===== config.mk =====
export PLATFORM = ihp-sg13g2
export DESIGN_NAME = cdb_arbiter
export DESIGN_NICKNAME = d
export VERILOG_FILES = /design/src/rtl/cdb_arbiter_pkg.sv /design/src/rtl/cdb_fifo.sv /design/src/rtl/cdb_arbiter.sv
export SDC_FILE = /design/constraint.sdc
export NUM_CORES = 1
export LEC_CHECK = 0
export ABC_AREA = 1
export BUFFER_PORTS_ARGS = -buffer_cell sg13g2_buf_4
export CORE_AREA = 18 18 362 365
export CTS_CLUSTER_DIAMETER = 120
export DETAILED_ROUTE_END_ITERATION = 12
export DIE_AREA = 0 0 380 383
export PLACE_DENSITY = 0.42
export RECOVER_POWER = 50
export SLEW_MARGIN = 20
export SYNTH_ARGS = -nofsm -noshare
export SYNTH_HDL_FRONTEND = slang
export SYNTH_SLANG_ARGS = --single-unit

===== constraint.sdc =====
create_clock -name clk_in -period 1.9 [get_ports clk_in]
set_clock_uncertainty 0.05 [all_clocks]
set_input_delay 0.19 -clock clk_in [delete_from_list [all_inputs] [get_ports clk_in]]
set_output_delay 0.19 -clock clk_in [all_outputs]
set_load 0.02 [all_outputs]

===== src/rtl/cdb_arbiter_pkg.sv =====
// Shared definitions for the common data bus (CDB) arbiter.
//   ROB_WIDTH    width of a ROB entry index
//   CDB_SRC_ALU  source encoding for the ALU result port
//   CDB_SRC_LSB  source encoding for the LSB result port
//   CDB_ENTRY_W  width of one queued result {rob_id, value}
package cdb_arbiter_pkg;

  localparam int unsigned ROB_WIDTH   = 4;
  localparam int unsigned CDB_ENTRY_W = ROB_WIDTH + 32;

  localparam logic CDB_SRC_ALU = 1'b0;
  localparam logic CDB_SRC_LSB = 1'b1;

  typedef struct packed {
    logic [ROB_WIDTH-1:0] rob_id;
    logic [31:0]          value;
  } cdb_entry_t;

endpackage


===== src/rtl/cdb_fifo.sv =====
// Small synchronous result queue used once per CDB source.
// Ports:
//   clk, rst     clock, synchronous active-high reset
//   push, wdata  enqueue at tail (ignored when full)
//   pop          dequeue head (ignored when empty)
//   flush        empty the queue; wins over push/pop
//   head         entry at the head (valid when !empty)
//   count        number of stored entries, 0..DEPTH
//   full, empty  status flags derived from count
module cdb_fifo #(
  parameter int unsigned DEPTH = 4,
  parameter int unsigned WIDTH = 36
) (
  input  logic                     clk,
  input  logic                     rst,
  input  logic                     push,
  input  logic                     pop,
  input  logic                     flush,
  input  logic [WIDTH-1:0]         wdata,
  output logic [WIDTH-1:0]         head,
  output logic [$clog2(DEPTH):0]   count,
  output logic                     full,
  output logic                     empty
);

  localparam int unsigned PTR_W = $clog2(DEPTH);
  localparam int unsigned CNT_W = PTR_W + 1;
  localparam logic [CNT_W-1:0] FULL_COUNT = CNT_W'(DEPTH);

  logic [WIDTH-1:0] mem [DEPTH];
  logic [PTR_W-1:0] wr_ptr_q, rd_ptr_q;
  logic [CNT_W-1:0] count_q;
  logic             do_push, do_pop;

  assign full    = (count_q == FULL_COUNT);
  assign empty   = (count_q == '0);
  assign count   = count_q;
  assign head    = mem[rd_ptr_q];
  assign do_push = push && !full;
  assign do_pop  = pop && !empty;

  // Pointers wrap naturally because DEPTH is a power of two.
  always_ff @(posedge clk) begin
    if (rst || flush) begin
      wr_ptr_q <= '0;
      rd_ptr_q <= '0;
      count_q  <= '0;
    end else begin
      if (do_push) wr_ptr_q <= wr_ptr_q + 1'b1;
      if (do_pop)  rd_ptr_q <= rd_ptr_q + 1'b1;
      unique case ({do_push, do_pop})
        2'b10:   count_q <= count_q + 1'b1;
        2'b01:   count_q <= count_q - 1'b1;
        default: ;
      endcase
    end
  end

  // Storage needs no reset; only the pointers define validity.
  always_ff @(posedge clk) begin
    if (!rst && !flush && do_push) mem[wr_ptr_q] <= wdata;
  end

endmodule


===== src/rtl/cdb_arbiter.sv =====
// Shares one registered common data bus between the ALU and LSB result ports.
// Each source feeds a small queue; a round-robin arbiter drains one head per cycle.
// Optional feature macro: CDB_BYPASS_EN (empty queue whose input wins arbitration
// goes straight to the CDB registers, latency 1).
// Ports:
//   clk_in, rst_in, rdy_in  clock, sync active-high reset, global ready (low = freeze)
//   clear                   mispredict flush, only when rdy_in
//   alu_ready/rob_id/value  ALU result in;  alu_full  ALU queue full
//   lsb_ready/rob_id/value  LSB result in;  lsb_full  LSB queue full
//   cdb_ready/rob_id/value  registered broadcast
module cdb_arbiter
  import cdb_arbiter_pkg::*;
#(
  parameter int unsigned DEPTH = 4
) (
  input  logic                 clk_in,
  input  logic                 rst_in,
  input  logic                 rdy_in,
  input  logic                 clear,
  input  logic                 alu_ready,
  input  logic [ROB_WIDTH-1:0] alu_rob_id,
  input  logic [31:0]          alu_value,
  output logic                 alu_full,
  input  logic                 lsb_ready,
  input  logic [ROB_WIDTH-1:0] lsb_rob_id,
  input  logic [31:0]          lsb_value,
  output logic                 lsb_full,
  output logic                 cdb_ready,
  output logic [ROB_WIDTH-1:0] cdb_rob_id,
  output logic [31:0]          cdb_value
);

  localparam int unsigned PTR_W = $clog2(DEPTH);
  localparam logic [PTR_W:0] FULL_COUNT = (PTR_W + 1)'(DEPTH);

  cdb_entry_t     alu_in, lsb_in, alu_head, lsb_head, grant_entry;
  logic [PTR_W:0] alu_count, lsb_count;
  logic           alu_fifo_full, lsb_fifo_full, alu_empty, lsb_empty;
  logic           alu_req, lsb_req, contend, grant_alu, grant_lsb;
  logic           alu_byp, lsb_byp, act, flush;
  logic           alu_push, alu_pop, lsb_push, lsb_pop;
  logic           rr_last_q;

  assign alu_in   = '{rob_id: alu_rob_id, value: alu_value};
  assign lsb_in   = '{rob_id: lsb_rob_id, value: lsb_value};
  assign alu_full = (alu_count == FULL_COUNT);
  assign lsb_full = (lsb_count == FULL_COUNT);

  always_comb begin
    alu_req = !alu_empty;
    lsb_req = !lsb_empty;
`ifdef CDB_BYPASS_EN
    // An incoming result on an empty queue competes as if it were the head.
    alu_req = alu_req || alu_ready;
    lsb_req = lsb_req || lsb_ready;
`endif
    contend   = alu_req && lsb_req;
    grant_alu = alu_req && (!lsb_req || (rr_last_q == CDB_SRC_LSB));
    grant_lsb = lsb_req && !grant_alu;
`ifdef CDB_BYPASS_EN
    alu_byp = grant_alu && alu_empty;
    lsb_byp = grant_lsb && lsb_empty;
`else
    alu_byp = 1'b0;
    lsb_byp = 1'b0;
`endif
    act      = rdy_in && !clear;
    flush    = rdy_in && clear;
    alu_push = act && alu_ready && !alu_byp && !alu_fifo_full;
    lsb_push = act && lsb_ready && !lsb_byp && !lsb_fifo_full;
    alu_pop  = act && grant_alu && !alu_byp;
    lsb_pop  = act && grant_lsb && !lsb_byp;
    if (grant_alu) grant_entry = alu_byp ? alu_in : alu_head;
    else           grant_entry = lsb_byp ? lsb_in : lsb_head;
  end

  always_ff @(posedge clk_in) begin
    if (rst_in) begin
      rr_last_q  <= CDB_SRC_LSB;
      cdb_ready  <= 1'b0;
      cdb_rob_id <= '0;
      cdb_value  <= '0;
    end else if (rdy_in) begin
      if (clear) begin
        cdb_ready <= 1'b0;
      end else begin
        // Round-robin pointer only moves when both sources competed.
        if (contend) rr_last_q <= grant_alu ? CDB_SRC_ALU : CDB_SRC_LSB;
        if (grant_alu || grant_lsb) begin
          cdb_ready  <= 1'b1;
          cdb_rob_id <= grant_entry.rob_id;
          cdb_value  <= grant_entry.value;
        end else begin
          cdb_ready  <= 1'b0;
        end
      end
    end
  end

  cdb_fifo #(
    .DEPTH (DEPTH),
    .WIDTH (CDB_ENTRY_W)
  ) u_alu_fifo (
    .clk   (clk_in),
    .rst   (rst_in),
    .push  (alu_push),
    .pop   (alu_pop),
    .flush (flush),
    .wdata (alu_in),
    .head  (alu_head),
    .count (alu_count),
    .full  (alu_fifo_full),
    .empty (alu_empty)
  );

  cdb_fifo #(
    .DEPTH (DEPTH),
    .WIDTH (CDB_ENTRY_W)
  ) u_lsb_fifo (
    .clk   (clk_in),
    .rst   (rst_in),
    .push  (lsb_push),
    .pop   (lsb_pop),
    .flush (flush),
    .wdata (lsb_in),
    .head  (lsb_head),
    .count (lsb_count),
    .full  (lsb_fifo_full),
    .empty (lsb_empty)
  );

  // A producer firing into a full queue loses its result.
  alu_overflow_a: assert property (@(posedge clk_in) disable iff (rst_in)
    (rdy_in && !clear && alu_ready) |-> !alu_full);
  lsb_overflow_a: assert property (@(posedge clk_in) disable iff (rst_in)
    (rdy_in && !clear && lsb_ready) |-> !lsb_full);

endmodule


==> results of run 1 <==
[worst max-delay path: stages, from the launching register on]
cell and delay [ns]:
dfrbpq_1 0.19, nor2_1 0.16, inv_2 0.06, o21ai_1 0.21, nor2_2 0.13, nand4_1 0.07
buf_1 0.17, buf_1 0.20, buf_1 0.18, nand2_1 0.07, o21ai_1 0.05
[synthesized netlist by cell type (all sizes together)]
| cell | n | area share |
|---|---|---|
| nor2b | 3 | 0.00093 |
| buf | 130 | 0.054 |
| nand3 | 49 | 0.015 |
| xnor2 | 2 | 0.00099 |
| nand2 | 388 | 0.098 |
| dfrbpq | 344 | 0.58 |
| a21oi | 190 | 0.059 |
| a221oi | 35 | 0.017 |
| nand4 | 2 | 0.00074 |
| nor4 | 1 | 0.00037 |
| tiehi | 1 | 0.00025 |
| o21ai | 401 | 0.12 |
| nand2b | 5 | 0.0016 |
| and2 | 2 | 0.00062 |
| nor2 | 60 | 0.016 |
| inv | 171 | 0.033 |
| nor3 | 6 | 0.0019 |
| a22oi | 1 | 0.00037 |
[final cells by class]
type                    count  area, um2  share of cell area
inverters                 171      950.7             0.02641
multi-input cells        1145       9819              0.2728
clock buffers              57       2586             0.07183
flip-flops and latches    344      16850              0.4682
repair buffers            350       3290             0.09139
tie cells                 344       2497             0.06936
[through the flow]
stage          instances  hold slack (ns)  instance area [um2]  worst slack, ns    util
2_1_floorplan       2134           0.2153                31730           0.7942       -
3_3_place_gp        2353           0.2276                33730           0.2751  0.2853
3_5_place_dp        2353           0.2310                33730           0.2637  0.2853
4_1_cts             2411          0.03491                36330           0.2729  0.3073
5_1_grt             2411          0.04851                35990          0.06193  0.3045
6_report            2411          0.08947                35990           0.2439  0.3045
[what timing repair did]
action	CTS	global route
setup buffers	0	0
hold buffers	1	0
endpoints found under the hold margin	2	0
[final timing paths]
kind | start | to | slack, ns | cells past startpoint
hold reg to reg | u_alu_fifo.mem[2][28] | u_alu_fifo.mem[2][28] | 0.24 | 2
setup reg to reg | u_alu_fifo.count[0] | u_alu_fifo.mem[0][15] | 0.24 | 10
hold / removal | rdy_in | cdb_ready | 0.09 | 4
setup / recovery | u_alu_fifo.count[0] | u_alu_fifo.mem[0][15] | 0.24 | 10
[kinds of logic (layout without fill, tap and decap cells)]
group | Yosys count | count (layout)
other | 1 | 344
xor gates and xnor gates | 2 | 2
DFF | 344 | 344
AOI/OAI and AO/OA | 627 | 627
and+or+nand+nor | 516 | 516
buffers and inverters | 301 | 578
[report_power, final]
group	switching [mW]	internal, mW	total, mW
Combinational	0.695	0.447	1.14
Sequential	0.221	10.6	10.9
Clock	2.29	4.36	6.65
[metal layers]
metal | track usage | vias up | part of all wire
Metal1 | - | 7140 | -
Metal2 | 0.1260 | 5841 | 0.49
Metal3 | 0.1067 | 105 | 0.50
Metal4 | 0.0006827 | 0 | 0.013
Metal5 | 0 | - | 0
[flip-flops by register name, summed over array words and instances, names as in the netlist, named ones only]
name	count
cdb_ready	1
cdb_rob_id	4
cdb_value	32
rr_last_q	1
u_alu_fifo.count	3
u_alu_fifo.mem	144
u_alu_fifo.rd_ptr_q	2
u_alu_fifo.wr_ptr_q	2
u_lsb_fifo.count	3
u_lsb_fifo.mem	144
u_lsb_fifo.rd_ptr_q	2
u_lsb_fifo.wr_ptr_q	2
==> results by group, run 1 <==
Floorplan
  • Die H: approximately 380 um
  • Die Width: between 300 and 400 um
  • Die area: roughly 150000 um2
  • Tapcells: 0
  • Top Ports: approximately 120
  • FP Rows: slightly above 90
  • Initial Util: 0.2474
  • CORE AREA: about 120000 um2

Global route
  • Antenna violations before repair: 0
  • Global-route wire length before repair: a little under 100 mm
  • All-layer global routing usage: 0.05805
  • Largest net degree at the start of global routing: 9
  • Vias in the first global route: 13.70k
  • Grt ovf: 0

Detailed routing
  • Vias per cell: roughly 5.4
  • Metal3 WL: between 30 and 40 mm
  • Routed wire length: around 65 mm
  • Metal2 wire length: roughly 32 mm
  • Drt first pass iters: 4
  • Starting DRT DRC Count: about 400
  • Vias post-DR: roughly 13k
  • DRC errors left: 0
  • ANT nets after route: 0
  • Post-DR wirelength/cell: 27.03 um
  • Wire length on Metal4: between 800 and 900 um

Clock tree
  • TritonCTS clock tree: done
  • Clock buffer depth: 3
  • Clock Tree Root: buf_16
  • CTS sink count: 344
  • H-tree depth: 3
  • TritonCTS Buffers: 52
  • Post-cts sizing count: 0
  • Clock Latency Late Sink: around 0.29 ns
  • Clk slew on worst S/H paths: around 0.03 ns

Placement
  • IO Port Bufs: 116
  • Detailed Place HPWL: 51.54 mm
  • RD Place Congestion: 0.4743

Pwr
  • Max VDD drop: roughly 8.5 mV
  • LEAKAGE: 5283 nW
  • Pwr Total: approximately 19 mW
  • Power density over cell area: 518.2 nW/um2

Timing
  • Final count of pins violating max slew: 0
  • Peak Freq: 603.8 MHz
  • Final setup vio count: 0
  • Hold Vio Cnt, Final: 0
  • Worst slew pin tran: roughly 0.34 ns
  • Period utilization: 0.8716
  • RSZ-0062 raised after global routing: false
  • Max-fanout violation count: 0
  • Final min period: 1.656 ns
  • Fin Setup TNS: 0 ns
  • Relative slew margins: 0.8645

Finish
  • Area delta synth->final: 23.08%
  • Post-layout net count: around 2.5k
  • Ant diodes: 0
  • Share of cells above drive strength 1: 0.07715
  • Most frequent cells in the layout: o21ai_1 (401), nand2_1 (380), dfrbpq_1 (344), tiehi (344), buf_1 (235)
  • Commonest non-fill, non-tap cell in the layout: o21ai_1
  • Fillers: ~8k

Logic synthesis
  • Mux share of post-synthesis cell area: 0
  • Yosys cell types: 25
  • Post-synthesis simple-gate area fraction: 0.1344
  • Mapped cell area: between 20000 and 30000 um2
  • Post-synthesis compound-gate area fraction: 0.2011
  • Syn Inst Count: 1791
  • Seq/Total Area, Yosys: 0.5763
  • Ys Warns: 1
  • Synth Register Bits: between 300 and 400
  • Syn_area_per_cell: around 16 um2
  • XOR/XNOR share of the synthesized area: 0.0009927
  • Largest family of logic cells by synthesized area: compound AO/OA/AOI/OAI gates

Setup path
  • CP Class: reg -> reg
  • CP Capture Type: register
  • WP data arrival: roughly 1.8 ns
  • WP data required: about 2 ns
  • Setup crit start kind: register
  • CP Max Fanout: 7

Run
  • Maxcap violations: 0

Status
  • Status: finished clean

Min path
  • Class of the worst hold path: in -> reg
Note: power is estimated with default switching activity, not from simulation.
==> inputs of run 2 (changes only) <==
--- a/config.mk
+++ b/config.mk
@@ -7,10 +7,11 @@
 export LEC_CHECK = 0
 export ABC_AREA = 1
 export BUFFER_PORTS_ARGS = -buffer_cell sg13g2_buf_4
-export CORE_AREA = 18 18 362 365
+export CORE_AREA = 20 20 364 367
 export CTS_CLUSTER_DIAMETER = 120
+export CTS_CLUSTER_SIZE = 6
 export DETAILED_ROUTE_END_ITERATION = 12
-export DIE_AREA = 0 0 380 383
+export DIE_AREA = 0 0 384 387
 export PLACE_DENSITY = 0.42
 export RECOVER_POWER = 50
 export SLEW_MARGIN = 20
==> run 2 against run 1 <==
  * The run now ends with fanout limit unresolved
  * Hold slack got worse by 0.030 ns
  * First-iteration DRC count rose by 18%
  * Worst setup slack got worse by 0.031 ns
  * Clock-buffer cell count up 25
  * Clock power is 33% higher
  * Highest routed layer unchanged
  * Die area up 2.1%
  * Total power increased by 12%
  * Global-route usage rose by 0.058 points
  * Sequential power about the same
==> results by group, run 2 (synthesized netlist as in run 1, its figures left out) <==
Floorplan
  • FP Rows: slightly above 90
  • Tapcells: 0
  • CORE AREA: about 120000 um2
  • Die Width: 384 um
  • Die H: about 390 um
  • Initial Util: 0.2474
  • Die area: about 150000 um2
  • Top Ports: 117

Clock tree
  • TritonCTS Buffers: 75
  • Clk slew on worst S/H paths: ~0.02 ns
  • TritonCTS clock tree: done
  • Clock Latency Late Sink: 0.33 ns
  • Clock buffer depth: 3
  • Clock Tree Root: buf_16
  • Post-cts sizing count: 0
  • H-tree depth: 4
  • CTS sink count: roughly 340

Setup path
  • CP max-delay cell: buf_1
  • Worst R2R Setup Slack: approximately 0.21 ns
  • Crit path largest cell delay: 0.21 ns
  • WP data arrival: about 1.8 ns
  • Crit path from: u_alu_fifo.count[0]
  • Critical path's top delay family: buffers and inverters
  • RR Endpoint: u_alu_fifo.mem[0][9]
  • CP bufs+invs: 4
  • Critical path depth: 10
  • RR Startpoint: u_alu_fifo.count[0]
  • Critical path cell sequence: nor2_1, inv_2, o21ai_1, nor2_1, nand4_1, buf_4, buf_1, buf_1, nand2_1, o21ai_1
  • CP Capture Type: register
  • WP data required: 2.04 ns
  • CP Max Fanout: 8
  • Setup crit start kind: register
  • CP Class: reg -> reg
  • Critical path destination: u_alu_fifo.mem[0][9]
  • R2R cell count: 10

Pwr
  • LEAKAGE: between 5000 and 6000 nW
  • P_int: roughly 17 mW
  • Sequential share of power: 0.522
  • Max VDD drop: around 6.4 mV
  • Switch share: 0.1689
  • Pwr Total: 20.83 mW
  • Sw power: between 3 and 4 mW
  • Part of the power in combinational logic: 0.054
  • Clock power share: 0.425
  • Power density over cell area: roughly 560 nW/um2

Detailed routing
  • Drt first pass iters: 5
  • Post-DR wirelength/cell: roughly 27 um
  • Wire length on Metal4: 361 um
  • ANT nets after route: 0
  • Metal3 WL: 32.55 mm
  • Starting DRT DRC Count: around 480
  • DRC errors left: 0
  • Routed wire length: 65.44 mm
  • Metal2 wire length: 32.52 mm
  • Vias per cell: about 5.4
  • Vias post-DR: 13.11k

Finish
  • Area delta synth->final: 26.28%
  • Final Instance Area: approximately 37000 um2
  • Ant diodes: 0
  • Share of cells above drive strength 1: 0.08737
  • Fillers: 7906
  • Commonest non-fill, non-tap cell in the layout: o21ai_1
  • Most frequent cells in the layout: o21ai_1 (401), nand2_1 (380), dfrbpq_1 (344), tiehi (344), buf_1 (209)
  • Largest registers: u_alu_fifo.mem x144, u_lsb_fifo.mem x144, cdb_value x32
  • Post-layout net count: roughly 2.5k

Timing
  • Final setup vio count: 0
  • Hold Slack: 0.05936 ns
  • RSZ-0062 raised after global routing: false
  • Period utilization: 0.8877
  • Peak Freq: just under 600 MHz
  • Worst slew pin tran: around 0.33 ns
  • Final min period: around 1.7 ns
  • Relative slew margins: 0.8674
  • Max-fanout violation count: 1
  • Hold Vio Cnt, Final: 0
  • Final count of pins violating max slew: 0
  • Fin Setup TNS: 0 ns

Status
  • Status: finished with violations
  • Violated checks: fanout limit

Placement
  • Detailed Place HPWL: around 51 mm
  • IO Port Bufs: roughly 120
  • RD Place Congestion: 0.4834
  • DP Area: 33570 um2

Run
  • Maxcap violations: 0

Global route
  • Antenna violations before repair: 0
  • All-layer global routing usage: 0.05863
  • Grt ovf: 0
  • Vias in the first global route: 13.93k
  • Global-route wire length before repair: 99.57 mm
  • Largest net degree at the start of global routing: 17

Min path
  • Class of the worst hold path: in -> reg
## run 2: worst min-delay path by stage
stage	from	end	depth (start not counted)
5_1_grt	lsb_value[12]	u_lsb_fifo.mem[1][12]	3
3_3_place_gp	u_lsb_fifo.mem[0][14]	u_lsb_fifo.mem[0][14]	2
3_5_place_dp	u_lsb_fifo.mem[0][14]	u_lsb_fifo.mem[0][14]	2
6_report	lsb_value[1]	u_lsb_fifo.mem[1][1]	3
4_1_cts	lsb_value[1]	u_lsb_fifo.mem[1][1]	3
2_1_floorplan	u_alu_fifo.mem[3][14]	u_alu_fifo.mem[3][14]	2
## run 2: worst reg2reg max path, stage delays in order, from the launching register on
cell      delay [ns]
dfrbpq_1        0.19
nor2_1          0.17
inv_2           0.06
o21ai_1         0.17
nor2_1          0.17
nand4_1         0.08
buf_4           0.12
buf_1           0.20
buf_1           0.21
nand2_1         0.08
o21ai_1         0.05
## run 2: through the flow
stage / setup slack [ns] / utilization / cells
4_1_cts: 0.2237 / 0.3157 / 2413
3_3_place_gp: 0.2465 / 0.2840 / 2327
2_1_floorplan: 0.7942 / - / 2134
3_5_place_dp: 0.2231 / 0.2840 / 2327
5_1_grt: 0.04552 / 0.3124 / 2415
6_report: 0.2133 / 0.3124 / 2415
## run 2: what timing repair did
action,in CTS,in global routing
hold buffers,3,2
setup buffers,0,0
endpoints found under the hold margin,7,4
## run 2: final cells by class
| class | count | area, um2 | area share |
|---|---|---|---|
| Timing Repair Buffer | 328 | 3108 | 0.08416 |
| Sequential cell | 344 | 16850 | 0.4563 |
| Clock inverter | 1 | 5.443 | 0.0001474 |
| Clock buffer | 82 | 3698 | 0.1001 |
| Inverter | 171 | 950.7 | 0.02574 |
| Multi-Input combinational cell | 1145 | 9819 | 0.2659 |
| Tie cell | 344 | 2497 | 0.06760 |
## run 2: power by group through the flow
stage | Clock, mW | Sequential (mW) | Combinational, mW
floorplan | 0 | 10.9 | 0.743
global placement | 0 | 10.9 | 1.15
detailed placement | 0 | 10.9 | 1.16
CTS | 8.99 | 10.9 | 1.17
global route | 9.32 | 10.9 | 1.30
finish | 8.85 | 10.9 | 1.12
## run 2: metal layers
metal,global-route usage,up-vias,share of wire
Metal1,-,7149,-
Metal2,0.1289,5891,0.50
Metal3,0.1073,71,0.50
Metal4,0,0,0.0055
Metal5,0,-,0
==> inputs of run 3 (changes only) <==
--- a/config.mk
+++ b/config.mk
@@ -8,6 +8,7 @@
 export ABC_AREA = 1
 export BUFFER_PORTS_ARGS = -buffer_cell sg13g2_buf_4
 export CORE_AREA = 20 20 364 367
+export CTS_BUF_LIST = sg13g2_buf_4
 export CTS_CLUSTER_DIAMETER = 120
 export CTS_CLUSTER_SIZE = 6
 export DETAILED_ROUTE_END_ITERATION = 12
==> run 3 against run 2 <==
  * Via count rose by 1.4%
  * The run still ends with fanout limit unresolved
  * Cell count grew 3.1%
  * Hold slack improved by 0.13 ns
  * Maximum frequency fell by 4.4%
  * Total power decreased by 26%
==> results by group, run 3 (synthesized netlist as in run 1, its figures left out) <==
Floorplan
  • Die area: approximately 150000 um2
  • CORE AREA: between 100000 and 150000 um2
  • Top Ports: about 120
  • Die H: between 300 and 400 um
  • FP Rows: 91
  • Die Width: between 300 and 400 um
  • Initial Util: 0.2474
  • Tapcells: 0

Detailed routing
  • Vias per cell: approximately 5.3
  • Post-DR wirelength/cell: 26.38 um
  • Routed wire length: roughly 66 mm
  • DRC errors left: 0
  • Drt first pass iters: 5
  • ANT nets after route: 0
  • Starting DRT DRC Count: between 400 and 500
  • Vias post-DR: ~13k

Global route
  • Grt peak-use layer: Metal2
  • Vias in the first global route: 14.29k
  • GR Layer Usage Metal4: 0
  • Global-route wire length before repair: between 100 and 150 mm
  • Largest net degree at the start of global routing: 17
  • Metal2 Use GR: 0.1290
  • Grt ovf: 0
  • GR Layer Usage Metal3: 0.1071
  • All-layer global routing usage: 0.05860
  • Antenna violations before repair: 1

Timing
  • Max-fanout violation count: 1
  • Final min period: approximately 1.8 ns
  • Final setup vio count: 0
  • Final count of pins violating max slew: 0
  • Relative slew margins: 0.8695
  • Fin Setup TNS: 0 ns
  • Hold Slack: just under 0.2 ns
  • Worst slew pin tran: around 0.33 ns
  • Hold Vio Cnt, Final: 0
  • Peak Freq: about 570 MHz
  • RSZ-0062 raised after global routing: false
  • Worst setup margin: ~0.14 ns
  • Period utilization: 0.9285

Pwr
  • LEAKAGE: ~5300 nW
  • Switch share: 0.1770
  • Sw power: 2.729 mW
  • Clock power share: 0.220
  • P_int: about 13 mW
  • Max VDD drop: ~5.3 mV
  • Part of the power in combinational logic: 0.079
  • Sequential share of power: 0.701
  • Power density over cell area: 432.5 nW/um2
  • Pwr Total: around 15 mW

Clock tree
  • TritonCTS Buffers: between 70 and 80
  • Clock Tree Root: buf_4
  • CTS sink count: between 300 and 400
  • TritonCTS clock tree: done
  • Clk slew on worst S/H paths: approximately 0.05 ns
  • H-tree depth: 4
  • Clock buffer depth: 3
  • Clock Latency Late Sink: 0.51 ns
  • Post-cts sizing count: 0

Placement
  • DP Area: 33570 um2
  • Detailed Place HPWL: 51.15 mm
  • Cell count after placement: between 2k and 2.5k
  • Pre-CTS WS: about 0.22 ns
  • IO Port Bufs: 116
  • RD Place Congestion: between 0.4 and 0.5

Setup path
  • CP Capture Type: register
  • RR Endpoint: cdb_value[1]
  • WP data required: approximately 2.2 ns
  • CP Max Fanout: 8
  • R2R cell count: 8
  • WP data arrival: between 2 and 2.5 ns
  • Worst R2R Setup Slack: 0.22 ns
  • CP Class: in -> reg
  • RR Startpoint: u_lsb_fifo.count[0]
  • Setup crit start kind: input port

Min path
  • Class of the worst hold path: in -> reg
  • Min-Delay Path Depth: 3
  • Hold Path Origin: rst_in
  • Endpoint, Worst Hold: cdb_value[14]

Finish
  • Post-layout net count: 2561
  • Ant diodes: 0
  • Finished Layout Cells: 2489
  • Most frequent cells in the layout: o21ai_1 (401), nand2_1 (380), dfrbpq_1 (344), tiehi (344), buf_1 (207)
  • Commonest non-fill, non-tap cell in the layout: o21ai_1
  • Final Instance Area: roughly 36000 um2
  • Area delta synth->final: 21.87%
  • Util after Layout: 0.3015
  • Largest registers: u_alu_fifo.mem x144, u_lsb_fifo.mem x144, cdb_value x32
  • Share of cells above drive strength 1: 0.08517

Run
  • Maxcap violations: 0

Status
  • Violated checks: fanout limit
  • Status: finished with violations
==> run 3: cell count changes in the layout (fill, tap and decap cells not counted), sizes merged <==
cell         change
buf              -1
dlygate4sd3     +74
inv              +1
==> run 3: power by group through the flow <==
stage | registers [mW] | clock network (mW) | logic [mW]
after detailed placement | 10.9 | 0 | 1.16
final | 10.8 | 3.39 | 1.22
after floorplan | 10.9 | 0 | 0.743
after CTS | 10.8 | 3.51 | 1.27
after global placement | 10.9 | 0 | 1.15
after global routing | 10.8 | 3.83 | 1.41
==> run 3: layout make-up <==
| type | instances | area [um2] |
|---|---|---|
| inverter | 171 | 948.9 |
| clock inverter | 2 | 16.33 |
| sequential | 344 | 16850 |
| timing repair buffer | 402 | 4331 |
| clock buffer | 81 | 1176 |
| multi-input combinational | 1145 | 9819 |
| tie | 344 | 2497 |
| fill | 8038 | 82580 |
==> run 3: worst max path at each step <==
| stage | startpoint | slack, ns | endpoint |
|---|---|---|---|
| after detailed placement | rdy_in | 0.22 | u_alu_fifo.mem[1][0] |
| after CTS | u_alu_fifo.count[0] | 0.22 | cdb_value[1] |
| final | rdy_in | 0.14 | cdb_ready |
| after floorplan | u_alu_fifo.count[0] | 0.79 | u_alu_fifo.mem[0][0] |
| after global routing | u_lsb_fifo.count[0] | 0.04 | cdb_rob_id[1] |
| after global placement | rdy_in | 0.25 | u_alu_fifo.mem[1][0] |
==> run 3: what timing repair did <==
item	in CTS	in global routing
setup buffers	0	0
hold buffers	79	0
hold endpoints to repair	295	0
==> run 3: layer usage <==
| layer | share of wire | wire length [um] |
|---|---|---|
| Metal2 | 0.50 | 32630 |
| Metal5 | 0.00023 | 15 |
| Metal4 | 0.0064 | 423 |
| Metal3 | 0.50 | 32600 |
==> run 3: critical path: stages <==
cell,delay [ns]
dlygate4sd3_1,0.35
buf_4,0.09
inv_1,0.04
nor2_1,0.13
dlygate4sd3_1,0.43
nand2_1,0.09
nand2_1,0.14
inv_8,0.06
buf_1,0.13
a21oi_1,0.08
dlygate4sd3_1,0.37
